File: src/rtl/seg_scan_decoder.sv
// Recovers BCD digits from a scanned, active-low seven-segment bus: per-sample debounce,
// segment decode and in-order assembly of NUM_DIGITS digits into a frame.
module seg_scan_decoder #(
    parameter int NUM_DIGITS    = 4,
    parameter int STABLE_CYCLES = 2
) (
    input  logic                    clk,
    input  logic                    n_rst,
    input  logic [6:0]              seg_in,
    input  logic [NUM_DIGITS-1:0]   digit_sel,
    output logic [4*NUM_DIGITS-1:0] bcd_out,
    output logic                    frame_valid,
    output logic                    frame_err,
    output logic                    sync_err
);

    localparam int         EW     = $clog2(NUM_DIGITS) + 1;
    localparam logic [3:0] STABLE = 4'(STABLE_CYCLES);

    typedef enum logic {SYNC, COLLECT} state_t;

    state_t                       state, state_n;
    logic [6:0]                   s_seg;
    logic [NUM_DIGITS-1:0]        s_sel;
    logic [3:0]                   stab_cnt, stab_n;
    logic                         same, acc, acc_n;
    logic [EW-1:0]                expect_q, expect_n;
    logic                         err_acc, err_n;
    logic [NUM_DIGITS-1:0][3:0]   shadow, shadow_n, bcd_q, bcd_n, with_new;
    logic                         fv_n, fe_n, se_n;
    logic [4:0]                   dec;
    logic [3:0]                   dig;
    logic                         inv, multi, first, match, last;

    // {invalid, bcd}; unknown patterns decode to F and flag the frame
    function automatic logic [4:0] decode(input logic [6:0] s);
        case (s)
            7'h40:   decode = 5'h00;
            7'h79:   decode = 5'h01;
            7'h24:   decode = 5'h02;
            7'h30:   decode = 5'h03;
            7'h19:   decode = 5'h04;
            7'h12:   decode = 5'h05;
            7'h02:   decode = 5'h06;
            7'h78:   decode = 5'h07;
            7'h00:   decode = 5'h08;
            7'h18:   decode = 5'h09;
            default: decode = 5'h1F;
        endcase
    endfunction

    // Incoming sample is compared against the one already held in s_*, so the counter
    // reaches 1 on the edge that first captures a value and the accept is registered
    // alongside the s_* copy it refers to.
    assign same = ({seg_in, digit_sel} == {s_seg, s_sel});

    always_comb begin
        stab_n = 4'd1;
        if (same)
            stab_n = (stab_cnt >= STABLE) ? STABLE : stab_cnt + 4'd1;
        acc_n = (stab_n == STABLE) && (!same || stab_cnt != STABLE);
    end

    assign dec   = decode(s_seg);
    assign dig   = dec[3:0];
    assign inv   = dec[4];
    assign multi = (s_sel & (s_sel - NUM_DIGITS'(1))) != '0;
    assign first = (s_sel == NUM_DIGITS'(1));
    assign match = (s_sel == (NUM_DIGITS'(1) << expect_q));
    assign last  = (expect_q == EW'(NUM_DIGITS - 1));

    always_comb begin
        for (int i = 0; i < NUM_DIGITS; i++)
            with_new[i] = (expect_q == EW'(i)) ? dig : shadow[i];
    end

    always_comb begin
        state_n  = state;
        shadow_n = shadow;
        err_n    = err_acc;
        expect_n = expect_q;
        bcd_n    = bcd_q;
        fv_n     = 1'b0;
        fe_n     = 1'b0;
        se_n     = 1'b0;
        if (acc && s_sel != '0) begin
            if (multi) begin
                se_n     = 1'b1;
                state_n  = SYNC;
                shadow_n = '0;
                err_n    = 1'b0;
                expect_n = '0;
            end else if (state == SYNC) begin
                if (first) begin
                    if (NUM_DIGITS == 1) begin
                        bcd_n    = shadow;
                        bcd_n[0] = dig;
                        fv_n     = 1'b1;
                        fe_n     = inv;
                    end else begin
                        shadow_n    = '0;
                        shadow_n[0] = dig;
                        err_n       = inv;
                        expect_n    = EW'(1);
                        state_n     = COLLECT;
                    end
                end
            end else if (match) begin
                if (last) begin
                    bcd_n    = with_new;
                    fv_n     = 1'b1;
                    fe_n     = err_acc | inv;
                    state_n  = SYNC;
                    shadow_n = '0;
                    err_n    = 1'b0;
                    expect_n = '0;
                end else begin
                    shadow_n = with_new;
                    err_n    = err_acc | inv;
                    expect_n = expect_q + EW'(1);
                end
            end else if (first) begin
                // digit 0 mid-frame: treat as the start of a fresh frame
                se_n        = 1'b1;
                shadow_n    = '0;
                shadow_n[0] = dig;
                err_n       = inv;
                expect_n    = EW'(1);
            end else begin
                se_n     = 1'b1;
                state_n  = SYNC;
                shadow_n = '0;
                err_n    = 1'b0;
                expect_n = '0;
            end
        end
    end

    always_ff @(posedge clk or negedge n_rst) begin
        if (!n_rst) begin
            state       <= SYNC;
            s_seg       <= '0;
            s_sel       <= '0;
            stab_cnt    <= '0;
            acc         <= 1'b0;
            shadow      <= '0;
            err_acc     <= 1'b0;
            expect_q    <= '0;
            bcd_q       <= '0;
            frame_valid <= 1'b0;
            frame_err   <= 1'b0;
            sync_err    <= 1'b0;
        end else begin
            state       <= state_n;
            s_seg       <= seg_in;
            s_sel       <= digit_sel;
            stab_cnt    <= stab_n;
            acc         <= acc_n;
            shadow      <= shadow_n;
            err_acc     <= err_n;
            expect_q    <= expect_n;
            bcd_q       <= bcd_n;
            frame_valid <= fv_n;
            frame_err   <= fe_n;
            sync_err    <= se_n;
        end
    end

    assign bcd_out = bcd_q;

endmodule

File: config.mk
export PLATFORM = asap7
export DESIGN_NAME = seg_scan_decoder
export DESIGN_NICKNAME = d
export VERILOG_FILES = /design/src/rtl/seg_scan_decoder.sv
export SDC_FILE = /design/constraint.sdc
export NUM_CORES = 1
export LEC_CHECK = 0
export ABC_AREA = 1
export BUFFER_PORTS_ARGS = -buffer_cell BUFx2_ASAP7_75t_R
export CAP_MARGIN = 10
export CELL_PAD_IN_SITES_DETAIL_PLACEMENT = 0
export CELL_PAD_IN_SITES_GLOBAL_PLACEMENT = 1
export CORE_UTILIZATION = 44
export CORNER = TC
export CTS_BUF_LIST = BUFx16f_ASAP7_75t_R
export DETAILED_ROUTE_END_ITERATION = 8
export PLACE_DENSITY = 0.73
export SLEW_MARGIN = 30
export SYNTH_ARGS = -nofsm -noshare
export SYNTH_HDL_FRONTEND = slang
export SYNTH_SLANG_ARGS = --single-unit
File: constraint.sdc
# times in ps, capacitances in fF
create_clock -name clk -period 460 [get_ports clk]
set_input_delay 46 -clock clk [delete_from_list [all_inputs] [get_ports clk]]
set_output_delay 46 -clock clk [all_outputs]
set_load 10 [all_outputs]
Word level (Yosys, flattened, before mapping)
Index checks and enable logic that the tools add are counted.
{"block": "totals", "elab_cells": 98, "output_inout_bits": 19, "ff_bits": 56}
{"block": "op_classes", "bitwise_logic": 3, "n_shift": 1, "n_addsub": 3, "muxes": 44, "reduce_logical": 11, "n_eq_ne": 17, "n_lt_le_gt_ge": 1}
{"op": "$mux 16", "n": 5}
{"op": "$pmux 5 s10", "n": 1}
{"op": "$mux 4", "n": 7}
{"op": "$mux 1", "n": 26}
{"op": "$eq 7x5->1 const B", "n": 3}
{"op": "$eq 7x7->1 const B", "n": 3}
{"op": "$mux 3", "n": 5}
{"op": "$eq 7x6->1 const B", "n": 2}
{"op": "$eq 11x11->1", "n": 1}
{"op": "$reduce_bool 4->1", "n": 2}
{"op": "$eq 7x2->1 const B", "n": 1}
{"op": "$logic_not 7->1", "n": 1}
{"op": "$eq 3x2->1 const B", "n": 2}
{"op": "$reduce_and 5->1", "n": 1}
{"op": "$add 4x1->4 const B", "n": 1}
{"op": "$and 4x4->4", "n": 1}
{"op": "$eq 4x1->1 const B", "n": 1}
{"op": "$eq 4x2->1 const B", "n": 1}
{"op": "$eq 4x4->1", "n": 1}
{"op": "$ge 4x2->1 const B", "n": 1}
{"op": "$ne 4x2->1 const B", "n": 1}
{"op": "$shl 1x3->4 const A", "n": 1}
{"op": "$sub 4x1->4 const B", "n": 1}
{"op": "$add 3x1->3 const B", "n": 1}
{"op": "other kinds (9)", "n": 10}

Longest topological paths before layout
Gate-level depths: netlist of the first run.
{"block": "depth", "ltp_word": 8, "ltp_mapped": 11}

Worst setup path after synthesis of the first run
OpenSTA, ideal clock, no wires.
{"block": "synth_timing", "path_type": "reg2reg", "start": "register expect_q[0]", "end": "register bcd_q, in the netlist bcd_out[1]", "synth_period_minus_slack_ps": 310.6, "stages_incl_launch_ff": 12, "slack_ps": 149.4, "arrival_ps": 291.9, "required_ps": 441.3, "setup_time_ps": 18.7, "cell_sequence": "DFFASRHQNx1 > INVx2 > AND3x1 > BUFx6f > XOR2x1 > NOR2x2 > NAND2x2 > INVx2 > NAND2x2 > BUFx6f > AND2x2 > AO21x2"}
{"block": "synth_between", "elab_chain_cells": 3, "elab_cells_between_ends": 6, "classes_between": "eq/ne (2); shift (1); mux (1); reduce/logical (2)"}
{"element": "from (decl)", "line": "27", "source": "logic [EW-1:0] expect_q, expect_n;"}
{"element": "from (signal assigned)", "line": "161", "source": "expect_q <= expect_n;"}
{"element": "$shl 1x3->4", "line": "69", "source": "assign match = (s_sel == (NUM_DIGITS'(1) << expect_q));"}
{"element": "$eq 4x4->1", "line": "69"}
{"element": "$reduce_and 5->1 (no line)"}
{"element": "to (signal assigned)", "line": "162", "source": "bcd_q <= bcd_n;"}
{"element": "to (decl)", "line": "29", "source": "logic [NUM_DIGITS-1:0][3:0] shadow, shadow_n, bcd_q, bcd_n, with_new;"}
Several ways; a longest one is shown, not always the timed one.
A chain may end at the register's enable or synchronous reset.

Worst setup path in the final report of the first run
{"block": "layout_timing", "start": "register expect_q[1]", "end": "register bcd_q, in the netlist bcd_out[1]"}
The elaborated chain is that of the path after synthesis.

==> results.txt, run 1 <==
status: completed
WL per Instance: 1.553 um
crit start category: flip-flop
cell count after synthesis: 296
worst-skew pair later-pin latency: 42 ps
Port Buffers: 31
Final Hold Vio Count: 0
CP endpoint kind: flip-flop
Die Y: 11.80 um
CP max FO: 23
Synth Register Bits: 50
Iter 0 DRT Violations: 54
Setup Skew: 3.553 ps
Max VDD drop: 2532 uV
antenna viol nets, final: 0
min Tclk post-route: 382.3 ps
TritonCTS clock tree: built
total number of vias: 2594
final setup violation count: 0
die width: 11.80 um
Via density: 5.803
DP Wirelength: 538.9 um
Seq/Total Area, Yosys: 0.4486
hold_buf cts: 0
synthesized area: 42.25 um2
Clock Pin Slew Worst Setup and Hold Paths: 14 ps
root buffer cell: BUFx16f
grt total ovfl: 0
CP max stage delay: 68 ps
Rows: 35
antenna diode count: 0
Post-Route WL: 694 um
clock buffer count from CTS: 5
starting density of the core: 0.4600
Final Power: 233.9 uW
total track usage: 0.06551
RR Startpoint: expect_q[1]
critical path's top delay family: simple AND/OR/NAND/NOR gates
Initial DRT Pass Iterations: 2
global placement routability congestion: 0.5195
Req. time, crit path: 494 ps
buffers and inverters on the worst path: 3
crit path DAT: 416 ps
Critical Path, Cell by Cell: INVx1 -> AND3x1 -> XOR2x1 -> NOR2x1 -> NAND2x2 -> INVx2 -> NAND2x2 -> INVx3 -> AO21x2
Power Dens Cells: 4696 nW/um2
Slew Viols, Final: 0
RSZ-0062 raised after global routing: no
Clock Tree Buf Depth: 2
CP most frequent cell: NAND2x2
core box area: 91.85 um2
mean area per synthesized cell: 0.1427 um2
f_max: 2616 MHz
fin crit share: 0.8311
Least-Margin Pin Slew: 111.0 ps
cell depth of the worst flop-to-flop path: 9
pin count of the biggest net entering global routing: 51
Post-CTS Setup Inserts: 0
final net count: 389
Residual DRC: 0
flop2flop setup slack: 78 ps
Leakage Power: 0.03762 uW
num ports: 32
r2r endpoint: bcd_out[1]
Worst slew margin: 0.6533
CP Class: flip-flop to flip-flop
H-tree depth: 2
Netlist cell types: 37
Max-Cap Viols: 0
Total Negative Setup Slacks: 0 ps
first-pass GRT wire length: 1170 um
CTS resizes: 0
worst hold path type: input port to async pin
share of layout cells above drive strength 1: 0.2255
Synth-to-Final Area Change: 17.91%
Critical-path top delay cell: DFFASRHQNx1
Die ar.: 139.2 um2
Synth warnings: 1
clock sinks: 50
vias in the first global route: 2466
-- area by class of cell --
class,count,area [um2]
multi-input cells,181,19.49
tie cells,50,2.187
clock inverters,3,0.2041
inverters,53,2.377
repair buffers,35,2.960
clock buffers,5,1.604
fillers,503,42.03
flip-flops and latches,50,18.95
well taps,70,2.041
-- Yosys cell counts (all sizes together) --
cell type | number | area share
XOR2 | 6 | 0.024
NOR3 | 2 | 0.011
AND3 | 7 | 0.014
OA21 | 7 | 0.017
OR3 | 2 | 0.0041
AND4 | 1 | 0.0024
INV | 53 | 0.056
AOI21 | 17 | 0.047
BUF | 11 | 0.033
AOI211 | 1 | 0.0041
OAI22 | 11 | 0.038
AO22 | 4 | 0.012
AO21 | 15 | 0.032
OAI21 | 17 | 0.047
DFFASRHQN | 50 | 0.45
NAND3 | 2 | 0.0076
NOR2 | 34 | 0.072
AOI22 | 1 | 0.0035
OR4 | 1 | 0.0024
OR5 | 1 | 0.0028
XNOR2 | 4 | 0.015
NAND2 | 31 | 0.068
OR2 | 2 | 0.0041
AND2 | 14 | 0.029
TIEHI | 1 | 0.0010
OA22 | 1 | 0.0035
-- metal layers --
metal	wire [um]	track usage	vias up
M6	0	0	0
M7	0	0	-
M5	17	0.01564	0
M1	-	-	1039
M2	297	0.1557	1464
M4	41	0.02151	20
M3	337	0.1283	71
-- state kept, by name (all words and copies together), names as in the netlist, 2 cells and up --
signal,cells
bcd_out,16
expect_q,3
s_seg,7
s_sel,4
shadow,12
stab_cnt,2
-- cell families after synthesis --
group | Yosys count | synth area share
other | 1 | 0.001035
flip-flops | 50 | 0.4486
buffers and inverters | 64 | 0.08903
XOR/XNOR | 10 | 0.03899
AND/OR/NAND/NOR | 97 | 0.2177
AO/OA/AOI/OAI | 74 | 0.2046
-- worst max-delay path by stage --
stage                           start           to  slack (ps)  cells after the start
after global placement    expect_q[1]  bcd_out[15]          82                      9
after detailed placement  expect_q[1]  bcd_out[15]          76                      9
after global routing      expect_q[1]   bcd_out[2]          60                      9
final                     expect_q[1]   bcd_out[1]          78                      9
after floorplan           expect_q[0]   bcd_out[1]         149                     11
after CTS                 expect_q[1]   bcd_out[1]          76                      9
-- placed cells by master, fill, tap and decap left out --
master	n
BUFx16f	5
OA22x2	1
NOR2x2	1
AOI21x1	17
OAI22x1	11
BUFx2	31
NAND3x1	2
OA21x2	7
AO22x1	4
AO21x2	4
INVx1	51
OR5x1	1
OR3x1	2
BUFx3	2
OR2x2	2
NAND2x1	28
NAND2x2	3
BUFx12f	2
INVx3	2
INVx4	1
OR4x1	1
INVx2	2
AOI211x1	1
NOR3x2	1
AND2x2	14
NOR2x1	33
XOR2x1	3
AND3x1	7
AO21x1	11
DFFASRHQNx1	50
AOI22x1	1
AND4x1	1
XOR2x2	3
OAI21x1	17
TIEHIx1	50
XNOR2x2	4
NOR3x1	1
-- metrics by stage --
stage	setup slack, ps	utilization	area (um2)	hold WS [ps]	std cells
2_1_floorplan	149.4	-	44.40	24.84	345
3_3_place_gp	81.77	0.5170	47.49	53.23	437
3_5_place_dp	76.29	0.5170	47.49	53.09	437
4_1_cts	76.29	0.5367	49.30	7.327	445
5_1_grt	59.91	0.5424	49.82	4.670	447
6_report	77.70	0.5424	49.82	5.292	447
-- power breakdown --
group          total, uW  switching, uW  internal, uW
Sequential          81.1           2.36          78.7
Combinational       24.8           15.5          9.33
Clock                128           50.5          77.5
Total                234           68.3           166
Power figures use the tool's default switching activity.
==> run 2, diff against run 1 <==
- ABC_AREA: 1 -> 0
- CORE_UTILIZATION: 44 -> 43
- PLACE_DENSITY: 0.73 -> 0.74
- clock period: 460 -> 320 ps (I/O delays scaled with it)
==> run 2 against run 1 <==
  * Hold slack better by 3.9 ps
  * Worst setup slack worse by 69 ps
  * Non-clock buffer count up 23
  * Maximum frequency up 23%
==> results.txt, run 2 <==
min Tclk post-route: 311.1 ps
worst-skew pair later-pin latency: 42 ps
crit start category: flip-flop
cell taking the most area after synthesis: DFFASRHQNx1
hold_buf cts: 11
hold path start: seg_in[6]
clock buffer count from CTS: 5
core box area: 91.85 um2
commonest cells in the netlist: DFFASRHQNx1, INVx1, OA21x2
clock sinks: 51
cell count after synthesis: 282
total number of vias: 2693
synthesized area: 40.88 um2
Initial DRT Pass Iterations: 3
final net count: 394
Seq/Total Area, Yosys: 0.4729
post-synthesis compound-gate area fraction: 0.2047
Synth warnings: 1
die width: 11.75 um
CP endpoint kind: flip-flop
Residual DRC: 0
post-synthesis simple-gate area fraction: 0.1694
root buffer cell: BUFx16f
first-pass GRT wire length: 1199 um
final setup violation count: 0
fin worst setup slack: 8.859 ps
CP max FO: 8
ys async rst share: 1.000
Die ar.: 138.1 um2
Slew Viols, Final: 0
Least-Margin Pin Slew: 155.0 ps
RR Startpoint: s_sel[2]
count leader, synth: DFFASRHQNx1
dpl ws: 14.82 ps
combinational family with the most area after synthesis: compound AO/OA/AOI/OAI gates
Port Buffers: 31
CTS resizes: 0
Leakage Power: 0.03990 uW
antenna diode count: 0
Rows: 35
Post-synth top flop: DFFASRHQNx1
starting density of the core: 0.4451
Setup crit start: s_sel[2]
Setup Skew: 3.600 ps
Req. time, crit path: 354 ps
Die Y: 11.75 um
fin crit share: 0.9723
Netlist cell types: 36
total track usage: 0.06719
Total Negative Setup Slacks: 0 ps
antenna viol nets, final: 0
RSZ-0062 raised after global routing: no
grt total ovfl: 0
crit path DAT: 345 ps
status: completed
TritonCTS clock tree: built
global placement routability congestion: 0.5698
register area: 19.33 um2
Clock Tree Buf Depth: 2
hold slack: 9.181 ps
DP Wirelength: 546.8 um
XOR/XNOR Fraction of Synth Area: 0.05492
Non-Filler Instances: 452
mean area per synthesized cell: 0.1450 um2
Max VDD drop: 2774 uV
worst hold path type: input port to flip-flop
Final Power: 341.1 uW
Post-Place Cells: 433
num ports: 32
Final Hold Vio Count: 0
Yosys top cell area share: 0.4729
Largest register FFs: 16
WL per Instance: 1.571 um
Iter 0 DRT Violations: 35
pin count of the biggest net entering global routing: 52
most frequent cells in the layout: DFFASRHQNx1, TIEHIx1, INVx1
vias in the first global route: 2620
Adder-Cell Fraction of Synth Area: 0.003566
Synth Register Bits: 51
Post-Route WL: 710 um
fillers: 535
CP Class: flip-flop to flip-flop
share of layout cells above drive strength 1: 0.3455
largest cells by area after synthesis: DFFASRHQNx1, OA21x2, INVx1, XOR2x2, AO21x1
Worst slew margin: 0.5156
Via density: 5.958
Max-Cap Viols: 0
Synth-to-Final Area Change: 21.90%
Clock Pin Slew Worst Setup and Hold Paths: 14 ps
H-tree depth: 2
multi-input logic area: 17.69 um2
Power Dens Cells: 6845 nW/um2
Post-CTS Setup Inserts: 0
f_max: 3214 MHz
## run 2: worst max-delay path: stages (launching register included)
cell,delay [ps]
DFFASRHQNx1,68
BUFx3,31
INVx3,8
OR5x1,62
OA211x2,61
AO21x1,35
AO32x1,34
## run 2: kinds of logic (layout without fill, tap and decap cells)
| logic type | after synthesis | in the layout |
|---|---|---|
| simple gates | 75 | 75 |
| compound gates | 76 | 76 |
| other cells | 1 | 51 |
| flops | 51 | 51 |
| xor+xnor | 14 | 14 |
| buf+inv | 64 | 114 |
| fa+ha+maj | 1 | 1 |
## run 2: layout make-up
| class | count | area share |
|---|---|---|
| tap | 70 | 0.04096 |
| tie | 51 | 0.04476 |
| sequential | 51 | 0.3879 |
| timing repair buffer | 58 | 0.09099 |
| inverter | 48 | 0.04359 |
| clock inverter | 3 | 0.004681 |
| multi-input combinational | 166 | 0.3549 |
| clock buffer | 5 | 0.03218 |
## run 2: routing by layer
metal  vias to the layer above  track usage  routed length [um]
M3                          94       0.1424                 366
M5                           0      0.01876                  16
M4                          14      0.02338                  49
M1                        1095            -                   -
M6                           0            0                   0
M2                        1490       0.1433                 276
M7                           -            0                   0
## run 2: worst paths after layout
path | cells after the start | to | slack (ps)
max in group asynchronous | 1 | bcd_out[11] | 270
setup / recovery | 6 | shadow[5] | 9
min in group asynchronous | 1 | s_sel[2] | 13
hold / removal | 2 | s_seg[6] | 9
hold reg to reg | 1 | shadow[1] | 61
setup reg to reg | 6 | shadow[5] | 9
## run 2: metrics by stage
stage                       util  instance area, um2
after floorplan                -               43.07
after global placement    0.5137               47.18
after detailed placement  0.5137               47.18
after CTS                 0.5424               49.82
after global routing      0.5425               49.83
final                     0.5425               49.83
## run 2: power by group
group,switching [uW],internal (uW)
Sequential,3.80,115
Clock,73.5,112
Combinational,19.5,17.2
==> run 3, diff against run 2 <==
- RECOVER_POWER: default -> 50
==> run 3 against run 2 <==
  * Critical endpoint unchanged
  * Hold slack stayed put
  * Clock skew hardly changed
  * Sequential share of layout area hardly changed
  * Final cell count stayed put
  * Global-route usage stayed put
  * Sequential power hardly changed
  * Clock-buffer cell count stayed put
  * Clock power hardly changed
  * Worst setup slack worse by 0.12 ps
==> results.txt, run 3 (synthesized netlist as in run 2, its figures left out) <==
status: completed
CP max FO: 8
RSZ-0062 raised after global routing: no
Rows: 35
Post-Route WL: 710 um
Iter 0 DRT Violations: 35
register area: 19.33 um2
Clock Power Share: 0.544
Die Y: 11.75 um
Clock Tree Buf Depth: 2
power share of the sequential group: 0.349
crit path DAT: 345 ps
Total Negative Setup Slacks: 0 ps
pin count of the biggest net entering global routing: 52
worst-skew pair later-pin latency: 42 ps
Initial DRT Pass Iterations: 3
Req. time, crit path: 354 ps
grt total ovfl: 0
multi-input logic area: 17.69 um2
cell depth of the worst flop-to-flop path: 6
total number of vias: 2693
DP Wirelength: 546.8 um
die width: 11.75 um
num ports: 32
share of layout cells above drive strength 1: 0.3455
Comb power frac: 0.107
global placement routability congestion: 0.5698
min Tclk post-route: 311.3 ps
fillers: 536
core box area: 91.85 um2
antenna viol nets, final: 0
switching power: 96.81 uW
WHS Path Cells: 2
Setup Skew: 3.599 ps
total track usage: 0.06719
Slew Viols, Final: 0
Power Dens Cells: 6845 nW/um2
WL per Instance: 1.571 um
final setup violation count: 0
Synth-to-Final Area Change: 21.86%
TritonCTS clock tree: built
final core utilization: 0.5424
Least-Margin Pin Slew: 222.6 ps
CP Class: flip-flop to flip-flop
Port Buffers: 31
first-pass GRT wire length: 1199 um
fin crit share: 0.9727
most frequent cells in the layout: DFFASRHQNx1, TIEHIx1, INVx1
starting density of the core: 0.4451
Clock Pin Slew Worst Setup and Hold Paths: 14 ps
Post-CTS Setup Inserts: 0
H-tree depth: 2
Sw Ratio: 0.2839
clock sinks: 51
final net count: 394
Largest register FFs: 16
antenna diode count: 0
Die ar.: 138.1 um2
vias in the first global route: 2620
CP endpoint kind: flip-flop
clock buffer count from CTS: 5
dpl ws: 14.82 ps
Leakage Power: 0.03987 uW
root buffer cell: BUFx16f
worst hold path type: input port to flip-flop
crit start category: flip-flop
Worst slew margin: 0.3043
internal cell power: 244.2 uW
Final Hold Vio Count: 0
Via density: 5.958
Max-Cap Viols: 0
f_max: 3213 MHz
fin worst setup slack: 8.739 ps
Max VDD drop: 2774 uV
Residual DRC: 0
-- run 3: changes by cell type in the layout (fill, tap and decap cells not counted) --
cell and change:
BUFx2 +1, BUFx3 -1
-- run 3: worst max-delay path, cell delays in order (launching register included) --
cell	delay [ps]
DFFASRHQNx1	68
BUFx3	31
INVx3	8
OR5x1	62
OA211x2	61
AO21x1	36
AO32x1	35
-- run 3: final timing paths --
| path | start | endpoint | slack, ps |
|---|---|---|---|
| max reg2reg | s_sel[2] | shadow[5] | 9 |
| min | seg_in[6] | s_seg[6] | 9 |
| min reg2reg | shadow[1] | shadow[1] | 61 |
| max | s_sel[2] | shadow[5] | 9 |
| min in group asynchronous | n_rst | s_sel[2] | 33 |
| max in group asynchronous | n_rst | bcd_out[11] | 240 |
-- run 3: cell type report --
cell class,instances,share of cell area
sequential,51,0.3881
multi-input combinational,166,0.3550
timing repair buffer,58,0.09072
tie,51,0.04478
inverter,48,0.04361
tap,70,0.04097
clock buffer,5,0.03219
clock inverter,3,0.004682
-- run 3: stage by stage --
stage / area, um2 / hold slack, ps / instances / total power (uW)
6_report: 49.82 / 9.181 / 452 / 341.0
5_1_grt: 49.82 / 8.779 / 452 / 352.0
4_1_cts: 49.82 / 10.45 / 452 / 344.1
3_5_place_dp: 47.18 / 39.46 / 433 / 155.8
3_3_place_gp: 47.18 / 39.26 / 433 / 155.5
2_1_floorplan: 43.07 / 10.84 / 332 / 146.5
-- run 3: layer usage --
metal | vias to the layer above | share of wire | routed length [um] | GRT usage
M1 | 1095 | - | - | -
M2 | 1490 | 0.39 | 276 | 0.1433
M3 | 94 | 0.52 | 366 | 0.1424
M4 | 14 | 0.069 | 49 | 0.02338
M5 | 0 | 0.023 | 16 | 0.01876
M6 | 0 | 0 | 0 | 0
M7 | - | 0 | 0 | 0
-- run 3: what timing repair did --
action | CTS | global route
hold buffers | 11 | 0
gates resized for setup | 0 | 0
endpoints found under the hold margin | 11 | 0
-- run 3: power groups by stage --
stage | clock network, uW | registers [uW] | logic [uW]
3_5_place_dp | 0 | 121 | 34.4
3_3_place_gp | 0 | 121 | 34.2
4_1_cts | 188 | 119 | 36.6
2_1_floorplan | 0 | 119 | 27.4
5_1_grt | 194 | 119 | 38.8
6_report | 185 | 119 | 36.6
